File: src/rtl/dispatch_ctrl.sv
// Single-entry dispatch buffer between the Decoder and the OoO backend.
// Holds one decoded instruction until ROB and its target queue (RS or LSB) can take it.
module dispatch_ctrl #(
    parameter int ROB_W = 4,
    parameter int OP_W  = 6,
    parameter int CNT_W = 32
) (
    input  logic             clk,
    input  logic             rst,
    input  logic             rdy,
    input  logic             dec_valid,
    input  logic [OP_W-1:0]  dec_op,
    input  logic             dec_mem,
    input  logic [4:0]       dec_rs1,
    input  logic [4:0]       dec_rs2,
    input  logic [4:0]       dec_rd,
    input  logic [31:0]      dec_imm,
    input  logic [31:0]      dec_pc,
    input  logic             dec_is_jump,
    input  logic             dec_pred,
    output logic             stall_dec,
    input  logic             rob_full,
    input  logic             rs_full,
    input  logic             lsb_full,
    input  logic [ROB_W-1:0] rob_tail,
    input  logic             flush,
    output logic             rob_alloc,
    output logic             rs_issue,
    output logic             lsb_issue,
    output logic [OP_W-1:0]  iss_op,
    output logic [4:0]       iss_rs1,
    output logic [4:0]       iss_rs2,
    output logic [4:0]       iss_rd,
    output logic [31:0]      iss_imm,
    output logic [31:0]      iss_pc,
    output logic [ROB_W-1:0] iss_tag,
    output logic             iss_is_jump,
    output logic             iss_pred,
    output logic [CNT_W-1:0] disp_cnt
);

    typedef enum logic {EMPTY, HELD} state_t;

    state_t state, state_d;

    logic [OP_W-1:0] op_p0;
    logic            mem_p0;
    logic [4:0]      rs1_p0, rs2_p0, rd_p0;
    logic [31:0]     imm_p0, pc_p0;
    logic            jump_p0, pred_p0;

    logic can_disp;
    logic load;
    logic fire;

    // Routing is decided by the buffered instruction, never the one on the decoder bus.
    assign can_disp  = (state == HELD) && !rob_full && (mem_p0 ? !lsb_full : !rs_full);
    assign stall_dec = ((state == HELD) && !can_disp) || flush;

    always_comb begin
        state_d = state;
        load    = 1'b0;
        fire    = 1'b0;
        if (flush) begin
            state_d = EMPTY;
        end else if (can_disp) begin
            fire = 1'b1;
            if (dec_valid) begin
                state_d = HELD;
                load    = 1'b1;
            end else begin
                state_d = EMPTY;
            end
        end else if (state == HELD) begin
            state_d = HELD;
        end else if (dec_valid) begin
            state_d = HELD;
            load    = 1'b1;
        end
    end

    always_ff @(posedge clk or posedge rst) begin
        if (rst) begin
            state <= EMPTY;
        end else if (rdy) begin
            state <= state_d;
        end
    end

    // Stage p0: buffered decode fields; validity is carried by the FSM state.
    always_ff @(posedge clk) begin
        if (rdy && load) begin
            op_p0   <= dec_op;
            mem_p0  <= dec_mem;
            rs1_p0  <= dec_rs1;
            rs2_p0  <= dec_rs2;
            rd_p0   <= dec_rd;
            imm_p0  <= dec_imm;
            pc_p0   <= dec_pc;
            jump_p0 <= dec_is_jump;
            pred_p0 <= dec_pred;
        end
    end

    // Stage p1: registered issue pulses and payload toward ROB/RS/LSB.
    always_ff @(posedge clk or posedge rst) begin
        if (rst) begin
            rob_alloc   <= 1'b0;
            rs_issue    <= 1'b0;
            lsb_issue   <= 1'b0;
            iss_op      <= '0;
            iss_rs1     <= '0;
            iss_rs2     <= '0;
            iss_rd      <= '0;
            iss_imm     <= '0;
            iss_pc      <= '0;
            iss_tag     <= '0;
            iss_is_jump <= 1'b0;
            iss_pred    <= 1'b0;
            disp_cnt    <= '0;
        end else if (rdy) begin
            rob_alloc <= fire;
            rs_issue  <= fire && !mem_p0;
            lsb_issue <= fire && mem_p0;
            if (fire) begin
                iss_op      <= op_p0;
                iss_rs1     <= rs1_p0;
                iss_rs2     <= rs2_p0;
                iss_rd      <= rd_p0;
                iss_imm     <= imm_p0;
                iss_pc      <= pc_p0;
                iss_tag     <= rob_tail;
                iss_is_jump <= jump_p0;
                iss_pred    <= pred_p0;
                disp_cnt    <= disp_cnt + CNT_W'(1);
            end
        end
    end

endmodule

File: config.mk
export PLATFORM = ihp-sg13g2
export DESIGN_NAME = dispatch_ctrl
export DESIGN_NICKNAME = d
export VERILOG_FILES = /design/src/rtl/dispatch_ctrl.sv
export SDC_FILE = /design/constraint.sdc
export NUM_CORES = 1
export LEC_CHECK = 0
export BUFFER_PORTS_ARGS = -buffer_cell sg13g2_buf_4
export CAP_MARGIN = 20
export CORE_ASPECT_RATIO = 1.75
export CORE_MARGIN = 22
export CORE_UTILIZATION = 39
export CTS_CLUSTER_DIAMETER = 200
export DETAILED_ROUTE_END_ITERATION = 8
export GPL_ROUTABILITY_DRIVEN = 1
export PLACE_DENSITY = 0.74
export SYNTH_ARGS = -nofsm -noshare
export SYNTH_HDL_FRONTEND = slang
export SYNTH_SLANG_ARGS = --single-unit
File: constraint.sdc
create_clock -name clk -period 4.8 [get_ports clk]
set_clock_uncertainty 0.15 [all_clocks]
set_input_delay 1.44 -clock clk [delete_from_list [all_inputs] [get_ports clk]]
set_output_delay 1.44 -clock clk [all_outputs]
set_load 0.1 [all_outputs]
==> reports/metrics.csv <==
metric;value;unit
Total Wirelength;28000;um
initial antenna violation count;0;
via/cell ratio;5.21;
synth unique cells;26;
I/O pins;227;
Inserted Clock Buffers;32;
DP HPWL;22700;um
Power per Cell Area;322;nW/um^2
period utilisation layout;0.758;
Mean Syn Cell Area;29.2;sq um
# H-tree levels;2;
gr usage total;0.0636;
post-CTS setup buffers;0;
buffers and inverters on the worst path;2;
commonest non-fill, non-tap cells in the layout;buf_4 (226), dfrbpq_1 (215), mux2_1 (180), tiehi (88), buf_1 (51);
Clock transition at path regs;30;ps
Worst Path Required;3210;ps
delay-heaviest family, CP;buffers and inverters;
RSZ-0062 raised after global routing;no;
Vias;4652;
fraction of layout cells with a size suffix above 1;0.296;
Root Buffer;buf_8;
CP Cell Sequence;buf_4 -> mux2_1 -> o21ai_1 -> nand2b_1 -> buf_4;
commonest non-fill, non-tap cell in the layout;buf_4;
DIE AREA;58800;sq um
Initial Utilization;0.396;
Core Region;38200;sq um
fmax;275;MHz
hold slack;132;ps
Slew HR;0.759;
vias in the first global route;5380;
clock buffer depth;3;
CTS tree;done;
diodes inserted;0;
warnings from Yosys;1;
crit end category;output pin;
fin. max-slew vios;0;
DRC viols;0;
Sum Neg Setup Slack;0;ps
filler cell count;1932;
Cells after Synth;518;
total of max-cap violations;0;
Worst-Skew Late Latency;300;ps
Cell Area, Placed;19200;sq um
area grow syn2layout;36.1;%
DIE HEIGHT;305;um
Avg WL per Cell;31.3;um
critical-path maximum fanout;5;
global placement routability congestion;0.551;
CTS resizes;0;
clock period minus worst slack;3640;ps
Initial DRT Pass Iterations;4;
Reg area;10500;sq um
Antenna Violating Nets Remaining;0;
Slowest Stage Delay on Critical Path;170;ps
# Taps;0;
global-route wire length before repair;41400;um
sequential area share after synthesis;0.695;
Post-CTS Hold Buffers;0;
area of the multi-input gates;4360;sq um
# nets final;993;
Worst setup SP type;input port;
#FFs+latches synth;215;
largest net degree at the start of global routing;9;
# setup viols final;0;
overall power;0.00663;W
kind of critical path;in -> out;
synthesized cell area;15200;sq um
post-route cell area;20600;sq um
final hold vios;0;
outcome;finished clean;
pins over their fanout limit;0;
die width;193;um
critical path's slowest cell;mux2_1;
Slew @ Worst Pin;605;ps
# rows;68;
worst vdd ir;2.27;mV
GRT overflow;0;
Critical Path Most Common Cell;buf_4;
IO Port Bufs;226;
Static Leak;1290;nW
Hold Path Class;reg -> reg;
CP arrival;2050;ps
DR iter-0 viols;165;
CTS sink count;215;
## layer usage
metal	up-vias	GRT usage	wire, um
Metal4	0	0	53
Metal5	-	0	0
Metal3	17	0.100	12500
Metal2	1970	0.161	15400
Metal1	2665	-	-
## sequential cells by signal (all words and copies together), names as in the netlist, 5 cells and up
register	count
disp_cnt	32
imm_p0	32
iss_imm	32
iss_rs1	5
op_p0	6
rs1_p0	5
rd_p0	5
rs2_p0	5
iss_rs2	5
pc_p0	32
iss_op	6
iss_pc	32
iss_rd	5
## stage by stage
| stage | cells | util | worst slack [ps] |
|---|---|---|---|
| final | 893 | 0.539 | 1160 |
| after global routing | 893 | 0.539 | 1090 |
| after CTS | 893 | 0.539 | 1150 |
| after detailed placement | 859 | 0.503 | 1160 |
| after global placement | 859 | 0.503 | 1180 |
| after floorplan | 605 | - | 830 |
## cell families (layout without fill, tap and decap cells)
logic type             count (synthesis)  in the layout  share of synthesized area
AO/OA/AOI/OAI                          6              6                    0.00407
XOR/XNOR                              32             32                     0.0307
buffers and inverters                 30            318                     0.0165
flip-flops                           215            215                      0.695
multiplexers                         180            180                      0.216
other                                  1             88                   0.000479
AND/OR/NAND/NOR                       54             54                     0.0375
## Yosys cell counts
cell type | n | area [sq um]
and4_2 | 1 | 16.3
mux2_1 | 180 | 3270
inv_1 | 7 | 38.1
and2_1 | 3 | 27.2
buf_4 | 3 | 43.5
a22oi_1 | 2 | 21.7
a21o_1 | 1 | 12.7
and4_1 | 6 | 87.1
nor3_2 | 3 | 49.0
xor2_1 | 9 | 131
xnor2_1 | 23 | 334
nand3b_1 | 1 | 12.7
nor3_1 | 2 | 18.1
nand2b_1 | 3 | 27.2
nor2_1 | 4 | 29.0
nand2_1 | 13 | 94.3
and3_1 | 2 | 25.4
nor4_2 | 1 | 21.8
nand4_1 | 7 | 76.2
buf_2 | 13 | 118
nand3_1 | 6 | 54.4
tiehi | 1 | 7.26
or4_1 | 2 | 29.0
buf_1 | 7 | 50.8
o21ai_1 | 3 | 27.2
dfrbpq_1 | 215 | 10500
## worst reg2reg max path, stage by stage (launching register included)
cell and delay, ps:
dfrbpq_1 220, mux2_1 240, o21ai_1 140, nand3_1 530, buf_1 290, buf_1 230, mux2_1 180
## where the power goes
| part | switching [W] | total [W] | internal (W) |
|---|---|---|---|
| clock | 0.000489 | 0.00141 | 0.000919 |
| sequential | 0.000184 | 0.00330 | 0.00311 |
| combinational | 0.00133 | 0.00193 | 0.000600 |
## area by class of cell
class,instances,share of cell area
clock inverter,1,0.000264
tie,88,0.0310
sequential,215,0.511
timing repair buffer,277,0.177
multi-input combinational,272,0.212
clock buffer,33,0.0673
inverter,7,0.00185
## path summary, 6_finish.rpt
path                                           from                  endpoint  slack (ps)  cells past startpoint
min                        disp_cnt[31]$_DFFE_PP0P_  disp_cnt[31]$_DFFE_PP0P_         130                      1
max in group asynchronous                       rst      rs_issue$_DFFE_PP0P_        2360                      5
min reg2reg                disp_cnt[31]$_DFFE_PP0P_  disp_cnt[31]$_DFFE_PP0P_         130                      1
min in group asynchronous                       rst   disp_cnt[7]$_DFFE_PP0P_        1310                      2
max reg2reg                        mem_p0$_DFFE_PP_       imm_p0[0]$_DFFE_PP_        2720                      6
max                                        lsb_full                 stall_dec        1160                      5
No activity file was read; power rests on OpenSTA's default activity.
